**config.mk**
```make
export PLATFORM = ihp-sg13g2
export DESIGN_NAME = des_block_feeder
export DESIGN_NICKNAME = d
export VERILOG_FILES = /design/src/rtl/des_pkg.sv /design/src/rtl/des_block_fifo.sv /design/src/rtl/des_block_feeder.sv
export SDC_FILE = /design/constraint.sdc
export NUM_CORES = 1
export LEC_CHECK = 0
export ABC_AREA = 1
export BUFFER_PORTS_ARGS = -buffer_cell sg13g2_buf_2
export CORE_ASPECT_RATIO = 1.25
export CORE_MARGIN = 22
export CORE_UTILIZATION = 29
export CTS_BUF_LIST = sg13g2_buf_8 sg13g2_buf_16
export DETAILED_ROUTE_END_ITERATION = 7
export PLACE_DENSITY = 0.43
export SYNTH_ARGS = -nofsm -noshare
export SYNTH_HDL_FRONTEND = slang
export SYNTH_SLANG_ARGS = --single-unit
```
**constraint.sdc**
```tcl
create_clock -name clk -period 2 [get_ports clk]
set_input_delay 0.4 -clock clk [delete_from_list [all_inputs] [get_ports clk]]
set_output_delay 0.4 -clock clk [all_outputs]
set_load 0.02 [all_outputs]
```
**src/rtl/des_pkg.sv**
```systemverilog
// Shared types and constants for the DES block feeder: FSM state encoding,
// packer byte index and a byte-lane insert helper.
package des_pkg;

  localparam int DES_BLK_W = 64;
  localparam int DES_KEY_W = 64;

  typedef enum logic [2:0] {
    ST_IDLE,
    ST_KEY,
    ST_ISSUE,
    ST_WAIT_BUSY,
    ST_WAIT_DONE
  } feeder_state_t;

  typedef logic [2:0] byte_idx_t;

  // Byte 0 of a block lands in the top lane, byte 7 in the bottom lane.
  function automatic logic [DES_BLK_W-1:0] pack_byte(input logic [DES_BLK_W-1:0] blk,
                                                     input byte_idx_t             idx,
                                                     input logic [7:0]            b);
    logic [DES_BLK_W-1:0] r;
    r = blk;
    for (int i = 0; i < 8; i++) begin
      if (idx == byte_idx_t'(i)) r[DES_BLK_W-1-8*i -: 8] = b;
    end
    return r;
  endfunction

endpackage

```
**src/rtl/des_block_fifo.sv**
```systemverilog
// Block FIFO between the byte packer and the DES issue FSM. Head is read
// straight from storage; there is no show-ahead register.
module des_block_fifo
  import des_pkg::*;
#(
  parameter int DEPTH = 4,
  parameter int W     = DES_BLK_W
) (
  input  logic                     clk,
  input  logic                     rst,
  input  logic                     i_push,
  input  logic [W-1:0]             i_data,
  input  logic                     i_pop,
  output logic [W-1:0]             o_data,
  output logic                     o_full,
  output logic                     o_empty,
  output logic [$clog2(DEPTH):0]   o_level
);

  localparam int AW = $clog2(DEPTH);
  localparam logic [AW:0] FULL_LVL = (AW+1)'(DEPTH);

  logic [W-1:0]  r_mem [DEPTH];
  logic [AW-1:0] r_wr;
  logic [AW-1:0] r_rd;
  logic [AW:0]   r_level;
  logic          w_push;
  logic          w_pop;

  // Guard against overflow/underflow even though the feeder never asks for either.
  assign w_push = i_push && !o_full;
  assign w_pop  = i_pop && !o_empty;

  always_ff @(posedge clk) begin
    if (rst) begin
      for (int i = 0; i < DEPTH; i++) r_mem[i] <= '0;
      r_wr    <= '0;
      r_rd    <= '0;
      r_level <= '0;
    end else begin
      if (w_push) begin
        r_mem[r_wr] <= i_data;
        r_wr        <= r_wr + 1'b1;
      end
      if (w_pop) r_rd <= r_rd + 1'b1;
      case ({w_push, w_pop})
        2'b10:   r_level <= r_level + 1'b1;
        2'b01:   r_level <= r_level - 1'b1;
        default: r_level <= r_level;
      endcase
    end
  end

  assign o_data  = r_mem[r_rd];
  assign o_full  = (r_level == FULL_LVL);
  assign o_empty = (r_level == '0);
  assign o_level = r_level;

endmodule

```
**src/rtl/des_block_feeder.sv**
```systemverilog
// Packs a byte stream into 64-bit blocks, buffers them, and hands blocks and
// keys to the single-block DES core one at a time.
module des_block_feeder
  import des_pkg::*;
#(
  parameter int FIFO_DEPTH = 4,
  parameter int BUSY_WAIT  = 8
) (
  input  logic                          clk,
  input  logic                          rst,
  input  logic                          clk_en,
  input  logic [7:0]                    s_byte,
  input  logic                          s_valid,
  input  logic                          s_last,
  output logic                          s_ready,
  input  logic [DES_KEY_W-1:0]          key_cfg,
  input  logic                          mode_cfg,
  input  logic                          key_load,
  output logic                          key_pending,
  output logic [DES_BLK_W-1:0]          des_data,
  output logic                          des_data_en,
  output logic [DES_KEY_W-1:0]          des_key,
  output logic                          des_mode,
  output logic                          des_key_en,
  input  logic                          des_busy,
  output logic [$clog2(FIFO_DEPTH):0]   fifo_level,
  output logic                          timeout_err,
  output logic [15:0]                   blocks_done
);

  localparam int CW = $clog2(BUSY_WAIT);
  localparam logic [CW-1:0] CNT_LAST = CW'(BUSY_WAIT - 1);

  logic [DES_BLK_W-1:0] r_pack;
  byte_idx_t            r_idx;
  logic [DES_BLK_W-1:0] w_blk;
  logic                 w_accept;
  logic                 w_commit;
  logic                 w_full;
  logic                 w_empty;
  logic                 w_pop;
  logic [DES_BLK_W-1:0] w_head;

  feeder_state_t        r_state;
  logic [CW-1:0]        r_cnt;
  logic [DES_KEY_W-1:0] r_stg_key;
  logic                 r_stg_mode;
  logic                 r_key_pending;
  logic [DES_BLK_W-1:0] r_des_data;
  logic                 r_data_en;
  logic [DES_KEY_W-1:0] r_des_key;
  logic                 r_des_mode;
  logic                 r_key_en;
  logic                 r_timeout;
  logic [15:0]          r_blocks;

  assign s_ready  = !w_full;
  assign w_accept = s_valid && !w_full && clk_en;
  assign w_blk    = pack_byte(r_pack, r_idx, s_byte);
  // Unfilled low lanes are already zero, so s_last can commit the partial block as-is.
  assign w_commit = w_accept && ((r_idx == 3'd7) || s_last);
  assign w_pop    = clk_en && (r_state == ST_ISSUE);

  // Packer stage: assemble bytes, commit on the eighth byte or s_last
  always_ff @(posedge clk) begin
    if (rst) begin
      r_pack <= '0;
      r_idx  <= '0;
    end else if (w_accept) begin
      if (w_commit) begin
        r_pack <= '0;
        r_idx  <= '0;
      end else begin
        r_pack <= w_blk;
        r_idx  <= r_idx + 1'b1;
      end
    end
  end

  des_block_fifo #(
    .DEPTH (FIFO_DEPTH),
    .W     (DES_BLK_W)
  ) u_fifo (
    .clk     (clk),
    .rst     (rst),
    .i_push  (w_commit),
    .i_data  (w_blk),
    .i_pop   (w_pop),
    .o_data  (w_head),
    .o_full  (w_full),
    .o_empty (w_empty),
    .o_level (fifo_level)
  );

  // Issue stage: key staging plus block/key handoff to the core
  always_ff @(posedge clk) begin
    if (rst) begin
      r_state       <= ST_IDLE;
      r_cnt         <= '0;
      r_stg_key     <= '0;
      r_stg_mode    <= 1'b0;
      r_key_pending <= 1'b0;
      r_des_data    <= '0;
      r_data_en     <= 1'b0;
      r_des_key     <= '0;
      r_des_mode    <= 1'b0;
      r_key_en      <= 1'b0;
      r_timeout     <= 1'b0;
      r_blocks      <= '0;
    end else if (!clk_en) begin
      r_data_en <= 1'b0;
      r_key_en  <= 1'b0;
    end else begin
      r_data_en <= 1'b0;
      r_key_en  <= 1'b0;
      if (key_load) begin
        r_stg_key     <= key_cfg;
        r_stg_mode    <= mode_cfg;
        r_key_pending <= 1'b1;
      end
      case (r_state)
        ST_IDLE: begin
          if (r_key_pending && !des_busy)  r_state <= ST_KEY;
          else if (!w_empty && !des_busy)  r_state <= ST_ISSUE;
        end
        ST_KEY: begin
          r_des_key  <= r_stg_key;
          r_des_mode <= r_stg_mode;
          r_key_en   <= 1'b1;
          // A key_load landing this cycle keeps pending set for its newer key.
          if (!key_load) r_key_pending <= 1'b0;
          r_state    <= ST_IDLE;
        end
        ST_ISSUE: begin
          r_des_data <= w_head;
          r_data_en  <= 1'b1;
          r_cnt      <= '0;
          r_state    <= ST_WAIT_BUSY;
        end
        ST_WAIT_BUSY: begin
          if (des_busy) begin
            r_state <= ST_WAIT_DONE;
          end else if (r_cnt == CNT_LAST) begin
            r_timeout <= 1'b1;
            r_state   <= ST_IDLE;
          end else begin
            r_cnt <= r_cnt + 1'b1;
          end
        end
        ST_WAIT_DONE: begin
          if (!des_busy) begin
            r_blocks <= r_blocks + 1'b1;
            r_state  <= ST_IDLE;
          end
        end
        default: r_state <= ST_IDLE;
      endcase
    end
  end

  assign key_pending = r_key_pending;
  assign des_data    = r_des_data;
  assign des_data_en = r_data_en && clk_en;
  assign des_key     = r_des_key;
  assign des_mode    = r_des_mode;
  assign des_key_en  = r_key_en && clk_en;
  assign timeout_err = r_timeout;
  assign blocks_done = r_blocks;

endmodule

```
==> impl_metrics.json, run 1 <==
{
  "nNetsFinal": 3865,
  "drv_slew": 0,
  "yosysTopAreaCell": "dfrbpq_1",
  "critical_path.most_common_cell": "o21ai_1",
  "slowest_stage": "inv_1",
  "nWellTaps": 0,
  "pwr-share-clk_pct": 39.1,
  "relSlewSlack_pct": 83.61,
  "yosysWarnings": 1,
  "stdcell_area_um2": 56710,
  "drtAntennaViolNets": 0,
  "synth-xor-area-share_pct": 0.03239,
  "drtIter0Drc": 677,
  "layout_common_cells": "o21ai_1, dfrbpq_1, tiehi",
  "synth_compound_area_share_pct": 20.36,
  "rr_startpoint": "u_fifo.o_level[0]$_SDFFE_PP0P_",
  "layout_commonest_cell": "o21ai_1",
  "vias_per_cell": 5.247,
  "ys_seq_area_share_pct": 60.13,
  "p_per_area_nw_per_um2": 477.3,
  "placedInstanceArea_um2": 52300,
  "clock-root-buffer": "buf_16",
  "share_comb_of_total_power_pct": 4.3,
  "hpwl_um": 77430,
  "cts_tree": "done",
  "multiInputGateArea_um2": 14100,
  "wl_um": 101000,
  "synth_comb_area_leader": "compound AO/OA/AOI/OAI gates",
  "tns_ps": 0,
  "ir_drop_mv": 8.320,
  "yosys_register_bits": 550,
  "path_buf_inv": 4,
  "io_buffers": 232,
  "drc": 0,
  "wire_per_inst_um": 26.60,
  "power.share.sequential_pct": 56.6,
  "fin_crit_ps": 1769,
  "regToRegSetupSlack_ps": 230,
  "worstHoldStart": "key_cfg[23]",
  "p_leak_uw": 6.323,
  "cp-start-kind": "register",
  "grt-ovfl-total": 0,
  "crit_required_ps": 2200,
  "die_y_um": 483.5,
  "worstSetupEndpointType": "register",
  "cp_top_family": "buffers and inverters",
  "grt_first_pass_wirelength_um": 150900,
  "crit_fanout": 8,
  "hold_path_depth": 3,
  "clk_pin_slew_ps": 20,
  "drv_fanout": 1,
  "vias": 19910,
  "syn_inst": 2780,
  "hp-class": "in2reg",
  "worstPathArrival_ps": 1970,
  "maxCapViolCount": 0,
  "finalCritPeriodShare_pct": 88.47,
  "cts.sinks": 550,
  "antenna_found_initial": 0,
  "grt_max_degree": 17,
  "min_to": "r_stg_key[23]$_SDFFE_PP0P_",
  "track_usage_pct": 6.890,
  "antennaDiodeCount": 0,
  "synthSimpleGateAreaFrac_pct": 11.05,
  "p_sw_share_pct": 16.43,
  "postCtsSetupBuffers": 0,
  "p_int_uw": 22620,
  "synth_mux_area_share_pct": 0,
  "core-area_um2": 154100,
  "tightestPinTransition_ps": 410.8,
  "io_pins": 233,
  "synth_area_leaders": "dfrbpq_1, o21ai_1, nand2_1, a21oi_1, inv_1",
  "synth_top_area_share_pct": 60.13,
  "die_area_um2": 191300,
  "crit_type": "reg2reg",
  "path_cells": "nor2_1 > a21oi_1 > o21ai_1 > buf_1 > o21ai_1 > inv_1 > buf_4 > buf_4 > nand2_1 > o21ai_1",
  "fmax_mhz": 565.2,
  "clk_latency_ps": 350,
  "cts_made_buffers": 86,
  "num_rows": 116,
  "hold_viol_final": 0,
  "fin_skew_ps": 12.16,
  "p_sw_uw": 4449,
  "gp_congestion": 0.5298,
  "start_util_pct": 29.09,
  "r2r-end": "u_fifo.r_mem[3][38]$_DFFE_PP_",
  "register_area_um2": 26940,
  "outcome": "finished with violations",
  "reg2regPathDepth": 10,
  "htreeDepth": 4,
  "avgSynthCellArea_um2": 16.12,
  "slowest_delay_ps": 340,
  "dr.pass1.iters": 5,
  "syn2layout_area_growth_pct": 26.56,
  "drive_gt1_share_pct": 11.07,
  "violations": "fanout limit",
  "n_fill_cell": 9999,
  "rsz0062_at_grt": "false",
  "grt_pass1_vias": 20740,
  "cts_buffer_depth": 3,
  "fp.dieW_um": 395.6,
  "synth_area_um2": 44810,
  "setup_violations": 0,
  "yosys.cell_types.count": 28
}
==> kinds of logic after synthesis <==
| group | after synthesis |
|---|---|
| and+or+nand+nor | 647 |
| buffers and inverters | 588 |
| other | 1 |
| DFF | 550 |
| xor gates and xnor gates | 1 |
| AOI/OAI and AO/OA | 993 |
==> state kept, by name, summed over array words and instances, names as in the netlist, 16 cells and up <==
name and flops:
u_fifo.r_mem 256, des_data 64, des_key 64, r_pack 64, r_stg_key 64, blocks_done 16
==> worst register-to-register path, stage delays in order (launching register included) <==
cell and delay [ps]:
dfrbpq_1 220, nor2_1 150, a21oi_1 140, o21ai_1 70
buf_1 140, o21ai_1 100, inv_1 340, buf_4 250
buf_4 130, nand2_1 50, o21ai_1 40
==> cells in the mapped netlist <==
| library cell | n |
|---|---|
| inv_16 | 1 |
| nand2_1 | 412 |
| nand3b_1 | 1 |
| nor2b_1 | 6 |
| and2_1 | 3 |
| tiehi | 1 |
| buf_16 | 1 |
| inv_2 | 1 |
| o21ai_1 | 645 |
| nand2b_1 | 1 |
| nand2_2 | 1 |
| inv_8 | 1 |
| nand3_1 | 68 |
| nor2_2 | 1 |
| inv_1 | 365 |
| nand4_1 | 4 |
| a21oi_1 | 283 |
| nor3_1 | 26 |
| buf_2 | 31 |
| xnor2_1 | 1 |
| nor2_1 | 119 |
| buf_1 | 186 |
| a22oi_1 | 65 |
| nor2b_2 | 1 |
| buf_8 | 2 |
| nand2b_2 | 1 |
| dfrbpq_1 | 550 |
| nor3_2 | 3 |
==> per-layer routing <==
| metal | vias to the layer above | part of all wire (%) | track usage (%) | routed length, µm |
|---|---|---|---|---|
| Metal2 | 8720 | 54 | 16.51 | 54030 |
| Metal5 | - | 0 | 0 | 0 |
| Metal1 | 11060 | - | - | - |
| Metal4 | 0 | 1.0 | 0.01737 | 1023 |
| Metal3 | 137 | 45 | 11.46 | 45910 |
==> metrics by stage <==
step | utilization [%] | std cells | hold WS (ps) | total power [µW] | setup slack (ps)
floorplan | - | 3329 | 267.4 | 16090 | 401.6
global placement | 33.95 | 3697 | 276.8 | 16630 | -3.534
detailed placement | 33.95 | 3697 | 278.9 | 16630 | -13.93
CTS | 36.81 | 3795 | 169.6 | 27340 | 76.18
global route | 36.81 | 3795 | 179.1 | 27930 | 29.09
finish | 36.81 | 3795 | 265.9 | 27070 | 230.7
==> power groups by stage <==
stage	clock [µW]	sequential, µW	combinational (µW)
final	10600	15300	1170
after global routing	11300	15300	1340
after CTS	10800	15300	1190
after detailed placement	0	15400	1190
after global placement	0	15400	1190
after floorplan	0	15500	621
==> how the worst max path moves through the flow <==
stage | from | to | slack (ps) | cells after the start
2_1_floorplan | clk_en | blocks_done[15]$_SDFFE_PP0P_ | 400 | 10
3_3_place_gp | clk_en | u_fifo.r_mem[3][58]$_DFFE_PP_ | -4 | 11
3_5_place_dp | clk_en | u_fifo.r_mem[0][27]$_SDFFCE_PN0P_ | -10 | 9
4_1_cts | r_idx[2]$_SDFFE_PP0P_ | u_fifo.r_mem[0][27]$_SDFFCE_PN0P_ | 80 | 8
5_1_grt | u_fifo.o_level[0]$_SDFFE_PP0P_ | u_fifo.r_mem[3][48]$_DFFE_PP_ | 30 | 10
6_report | u_fifo.o_level[0]$_SDFFE_PP0P_ | u_fifo.r_mem[3][38]$_DFFE_PP_ | 230 | 10
==> cell type report <==
class / instances / share of cell area, %
clock buffers: 97 / 7.758
multi-input cells: 1641 / 24.85
tie cells: 550 / 7.038
flip-flops and latches: 550 / 47.51
clock inverters: 1 / 0.01280
repair buffers: 588 / 9.220
inverters: 368 / 3.609
==> what timing repair did <==
action / 4_1_cts / 5_1_grt
hold buffers: 0 / 0
resized for setup: 0 / 1
setup endpoints to repair: 0 / 30
Note: power is estimated with default switching activity, not from simulation.
==> run 2, diff against run 1 <==
- PLACE_DENSITY: 0.43 -> unset
- SYNTH_HIERARCHICAL: unset -> 1
==> run 2 against run 1 <==
Compared with the run above:
- non-clock buffer count is 16 higher
- synthesized area is 3.5% higher
- flip-flop and latch count is 2 higher
- critical path depth is 3 higher
- global-route usage is 0.19 points lower
- power is 1.1% higher
- largest power group unchanged
- die area is 3.1% higher
- cell area is 3.7% higher
- sequential share of layout area is 1.5 points lower
- the flow still finishes with violations (fanout limit)
- clock skew is 0.94 ps lower
- synthesized cell count is 7.0% higher
- via count is 9.4% higher
==> impl_metrics.json, run 2 <==
{
  "clk_latency_ps": 340,
  "fin_crit_ps": 1819,
  "p_sw_share_pct": 16.52,
  "highest_layer": "Metal5",
  "fin_skew_ps": 11.21,
  "tns_ps": 0,
  "vias_per_cell": 5.430,
  "path_buf_inv": 8,
  "largest-register": "u_fifo/r_mem",
  "grt_max_degree": 17,
  "avgSynthCellArea_um2": 15.59,
  "antennaDiodeCount": 0,
  "cts-resized-gates": 0,
  "fmax_mhz": 549.9,
  "worstHoldStart": "key_cfg[22]",
  "cts_buffer_depth": 3,
  "share_comb_of_total_power_pct": 5.0,
  "maxCapViolCount": 0,
  "fp.dieW_um": 401.6,
  "synth-xor-area-share_pct": 0.03131,
  "p_int_uw": 22840,
  "crit_fanout": 8,
  "p_per_area_nw_per_um2": 465.1,
  "io_buffers": 232,
  "critical_path.most_common_cell": "buf_1",
  "synth_most_common_cell": "nand2_1",
  "hold_path_depth": 3,
  "p_sw_uw": 4522,
  "finalCritPeriodShare_pct": 90.93,
  "vias": 21790,
  "outcome": "finished with violations",
  "relSlewSlack_pct": 83.44,
  "path_cells": "nor2_2 > nand2_1 > inv_1 > inv_1 > nand3_1 > buf_1 > buf_1 > buf_1 > buf_1 > buf_1 > buf_1 > nand2_1 > a21oi_1",
  "largest_reg_flops": 256,
  "cts_hold_buf": 0,
  "rr_startpoint": "u_fifo/o_level[1]$_SDFFE_PP0P_",
  "dr_wl_metal4_um": 3852,
  "synthTopCellsByCount": "nand2_1, dfrbpq_1, a21oi_1",
  "hpwl_um": 80420,
  "synth_top_area_share_pct": 58.32,
  "slowest_delay_ps": 210,
  "ir_drop_mv": 65.68,
  "synth_compound_area_share_pct": 15.38,
  "r2r-end": "r_pack[23]$_SDFFE_PP0P_",
  "cp-start-kind": "register",
  "cts_tree": "done",
  "syn2layout_area_growth_pct": 26.90,
  "ys.flop_type": "dfrbpq_1",
  "grt_pass1_vias": 21780,
  "drtIter0Drc": 1248,
  "metal3_length_um": 39420,
  "crit_type": "reg2reg",
  "synth_area_leaders": "dfrbpq_1, nand2_1, a21oi_1, o21ai_1, inv_1",
  "start_util_pct": 29.11,
  "yosysWarnings": 4,
  "hold_viol_final": 0,
  "cts.sinks": 552,
  "wl_um": 102300,
  "syn_inst": 2974,
  "yosys.cell_types.count": 29,
  "clock-root-buffer": "buf_16",
  "wl_metal2_um": 59050,
  "io_pins": 233,
  "drv_fanout": 1,
  "nNetsFinal": 4083,
  "yosysTopAreaCell": "dfrbpq_1",
  "power.share.sequential_pct": 56.6,
  "drv_slew": 0,
  "worstSetupEndpointType": "register",
  "synth_comb_area_leader": "simple AND/OR/NAND/NOR gates",
  "tightestPinTransition_ps": 415.2,
  "fin_hold_ws_ps": 266.4,
  "min_to": "r_stg_key[22]$_SDFFE_PP0P_",
  "clk_pin_slew_ps": 30,
  "core-area_um2": 159300,
  "htreeDepth": 4,
  "cp.depth": 13,
  "hp-class": "in2reg",
  "drive_gt1_share_pct": 12.01,
  "placedInstanceArea_um2": 54440,
  "grt_first_pass_wirelength_um": 154300,
  "die_y_um": 491.1,
  "drc": 0,
  "grt-ovfl-total": 0,
  "layout_commonest_cell": "nand2_1",
  "worstPathArrival_ps": 2030,
  "stdcell_area_um2": 58840,
  "dr.pass1.iters": 5,
  "slowest_stage": "buf_1",
  "num_rows": 118,
  "die_area_um2": 197200,
  "violations": "fanout limit",
  "track_usage_pct": 6.701,
  "ys_seq_area_share_pct": 58.32,
  "synthSimpleGateAreaFrac_pct": 19.03,
  "crit_required_ps": 2210,
  "drtAntennaViolNets": 0,
  "setup_violations": 0,
  "postCtsSetupBuffers": 0,
  "pwr-share-clk_pct": 38.4,
  "antenna_found_initial": 0,
  "layout_common_cells": "nand2_1, dfrbpq_1, tiehi",
  "reg2regPathDepth": 13,
  "startpoint": "u_fifo/o_level[1]$_SDFFE_PP0P_",
  "nWellTaps": 0,
  "rsz0062_at_grt": "false",
  "finalPower_uw": 27370,
  "synth_area_um2": 46370,
  "synth_mux_area_share_pct": 0,
  "p_leak_uw": 6.557,
  "yosys_register_bits": 552,
  "wire_per_inst_um": 25.50,
  "gp_congestion": 0.4804,
  "cts_made_buffers": 86,
  "final_util_pct": 36.94,
  "regToRegSetupSlack_ps": 180,
  "cp_top_family": "buffers and inverters"
}
-- run 2: layout make-up --
class | count | area (µm²)
fill | 10220 | 100500
inverter | 281 | 1553
multi-input combinational | 1926 | 15970
sequential | 552 | 27040
timing repair buffer | 604 | 5864
clock buffer | 97 | 4400
tie | 552 | 4006
-- run 2: cell families after synthesis --
kind of cell / count (synthesis)
AND/OR/NAND/NOR: 1153
AO/OA/AOI/OAI: 772
flip-flops: 552
buffers and inverters: 494
other: 2
XOR/XNOR: 1
-- run 2: how the worst max path moves through the flow --
stage	slack (ps)	endpoint
after floorplan	370	u_fifo/r_mem[3][58]$_DFFE_PP_
after global placement	30	u_fifo/r_mem[3][53]$_DFFE_PP_
after detailed placement	40	u_fifo/r_mem[3][40]$_DFFE_PP_
after CTS	170	r_pack[17]$_SDFFE_PP0P_
after global routing	20	u_fifo/r_mem[1][46]$_SDFFCE_PN0P_
final	180	r_pack[23]$_SDFFE_PP0P_
-- run 2: power groups by stage --
stage	logic [µW]	clock network (µW)	registers (µW)
after floorplan	673	0	15600
after global placement	1350	0	15600
after detailed placement	1360	0	15600
after CTS	1370	10600	15500
after global routing	1530	11100	15500
final	1370	10500	15500
-- run 2: metal layers --
metal | up-vias | GRT usage (%)
Metal5 | - | 0
Metal3 | 431 | 9.523
Metal1 | 11630 | -
Metal4 | 2 | 0.1904
Metal2 | 9729 | 17.91
-- run 2: stage by stage --
step,std cells,worst slack (ps)
after floorplan,3524,375.0
after global placement,3915,33.26
after detailed placement,3915,38.72
after CTS,4012,174.5
after global routing,4012,16.12
final,4012,181.3
-- run 2: worst register-to-register path, stage by stage, from the launching register on --
cell and delay [ps]:
dfrbpq_1 180, nor2_2 60, nand2_1 50, inv_1 30
inv_1 40, nand3_1 60, buf_1 140, buf_1 190
buf_1 210, buf_1 200, buf_1 170, buf_1 190
nand2_1 80, a21oi_1 90
==> run 3, diff against run 2 <==
==> constraint.sdc (replaced) <==
create_clock -name clk -period 2 [get_ports clk]
set_input_delay 0 -clock clk [delete_from_list [all_inputs] [get_ports clk]]
set_output_delay 0 -clock clk [all_outputs]
set_load 0.02 [all_outputs]
==> run 3 against run 2 <==
Compared with the run above:
- non-clock buffer count increased by 66
- the flow still finishes with violations (fanout limit)
- largest cell class unchanged
- die area is the same
- flip-flop and latch count stayed put
- worst hold slack worse by 190 ps
- largest power group unchanged
- clock power hardly changed
- setup slack worse by 5.5 ps
==> impl_metrics.json, run 3 (synthesized netlist as in run 2, its figures left out) <==
{
  "crit_required_ps": 2230,
  "rsz0062_at_grt": "false",
  "placedInstanceArea_um2": 53980,
  "antenna_found_initial": 0,
  "grt-ovfl-total": 0,
  "fin_crit_ps": 1824,
  "drtAntennaViolNets": 0,
  "crit_fanout": 8,
  "core-area_um2": 159300,
  "clock-root-buffer": "buf_16",
  "cts.sinks": 552,
  "htreeDepth": 4,
  "drive_gt1_share_pct": 10.94,
  "p_per_area_nw_per_um2": 460.8,
  "fp.dieW_um": 401.6,
  "io_pins": 233,
  "hpwl_um": 81330,
  "gp_congestion": 0.4807,
  "slowest_delay_ps": 220,
  "track_usage_pct": 6.816,
  "clk_latency_ps": 350,
  "hold_viol_final": 0,
  "finalPower_uw": 27440,
  "final_util_pct": 37.38,
  "fin_skew_ps": 17.74,
  "n_fill_cell": 10050,
  "wire_per_inst_um": 25.74,
  "cts_buffer_depth": 3,
  "cp-start-kind": "register",
  "die_area_um2": 197200,
  "use_metal4_pct": 0.2222,
  "relSlewSlack_pct": 83.18,
  "worstPathArrival_ps": 2050,
  "path_buf_inv": 9,
  "cp_top_family": "buffers and inverters",
  "cts_made_buffers": 86,
  "vias_per_cell": 5.476,
  "start_util_pct": 29.11,
  "layout_common_cells": "nand2_1, dfrbpq_1, tiehi",
  "largest-register": "u_fifo/r_mem",
  "cts_tree": "done",
  "dr.pass1.iters": 4,
  "clk_pin_slew_ps": 20,
  "fin_hold_ws_ps": 74.81,
  "busiest_layer": "Metal2",
  "largest_reg_flops": 256,
  "syn2layout_area_growth_pct": 28.43,
  "finalCritPeriodShare_pct": 91.21,
  "grt_use_metal2_pct": 18.52,
  "stdcell_area_um2": 59550,
  "setup_violations": 0,
  "hp-class": "in2reg",
  "maxCapViolCount": 0,
  "wl_um": 105000,
  "layout_commonest_cell": "nand2_1",
  "vias": 22330,
  "grt_first_pass_wirelength_um": 156400,
  "outcome": "finished with violations",
  "crit_type": "reg2reg",
  "nNetsFinal": 4149,
  "antennaDiodeCount": 0,
  "drv_slew": 0,
  "fmax_mhz": 548.2,
  "critical_path.most_common_cell": "inv_1",
  "worstSetupEndpointType": "register",
  "violations": "fanout limit",
  "path_cells": "nor2_2 > nand2_1 > inv_1 > inv_1 > nand3_1 > buf_4 > inv_1 > o21ai_1 > inv_1 > inv_1 > a21oi_2 > nand2_1 > nor2_2 > nor2_2 > buf_2 > buf_8 > buf_1 > nand2_1 > o21ai_1",
  "nWellTaps": 0,
  "grt_pass1_vias": 21950,
  "drtIter0Drc": 1152,
  "num_rows": 118,
  "drc": 0,
  "p_leak_uw": 6.541,
  "die_y_um": 491.1,
  "ir_drop_mv": 66.22,
  "drv_fanout": 1,
  "metal3_usage_pct": 9.419,
  "io_buffers": 232,
  "tightestPinTransition_ps": 421.7,
  "grt_max_degree": 17,
  "slowest_stage": "dfrbpq_1"
}
## run 3: cell types whose count changed in the layout (fill, tap and decap cells not counted), sizes merged
cell	delta
buf	-3
dlygate4sd3	+69
## run 3: area by class of cell
| class | instances | area (µm²) | area share (%) |
|---|---|---|---|
| flip-flops and latches | 552 | 27040 | 45.41 |
| repair buffers | 670 | 6572 | 11.04 |
| multi-input cells | 1926 | 15980 | 26.83 |
| inverters | 281 | 1553 | 2.608 |
| tie cells | 552 | 4006 | 6.728 |
| clock buffers | 97 | 4400 | 7.389 |
## run 3: path summary, 6_finish.rpt
kind / cells after the start / startpoint / slack (ps) / end
min: 4 / key_load / 70 / r_stg_key[11]$_SDFFE_PP0P_
max reg2reg: 19 / u_fifo/o_level[0]$_SDFFE_PP0P_ / 180 / u_fifo/r_mem[1][30]$_SDFFCE_PN0P_
min reg2reg: 2 / des_key[0]$_SDFFE_PP0P_ / 280 / des_key[0]$_SDFFE_PP0P_
max: 19 / u_fifo/o_level[0]$_SDFFE_PP0P_ / 180 / u_fifo/r_mem[1][30]$_SDFFCE_PN0P_
## run 3: stage by stage
| step | setup TNS, ps | std cells | worst slack [ps] |
|---|---|---|---|
| 5_1_grt | 0 | 4078 | 11.22 |
| 6_report | 0 | 4078 | 175.8 |
| 3_3_place_gp | -15.02 | 3906 | -14.65 |
| 4_1_cts | 0 | 4073 | 31.55 |
| 2_1_floorplan | 0 | 3524 | 375.0 |
| 3_5_place_dp | -17.68 | 3908 | -14.67 |
## run 3: repair_timing
item | 4_1_cts | 5_1_grt
pin swaps | 0 | 2
resized for setup | 1 | 1
endpoints found under the setup margin | 5 | 17
hold buffers | 68 | 1
endpoints found under the hold margin | 75 | 3
setup buffers | 0 | 4
## run 3: routing by layer
layer | part of all wire [%] | routed length [µm]
Metal3 | 38 | 39520
Metal2 | 58 | 61320
Metal4 | 3.9 | 4097
Metal5 | 0.042 | 44
## run 3: worst register-to-register path, stage delays in order, from the launching register on
cell and delay, ps:
dfrbpq_1 220, nor2_2 50, nand2_1 40, inv_1 40, inv_1 40, nand3_1 80
buf_4 110, inv_1 50, o21ai_1 50, inv_1 70, inv_1 50, a21oi_2 110
nand2_1 130, nor2_2 100, nor2_2 100, buf_2 120, buf_8 90, buf_1 150
nand2_1 70, o21ai_1 50
## run 3: power by group
group	switching, µW	internal (µW)
clock	3490	7040
combinational	948	483
sequential	118	15400
total	4560	22900
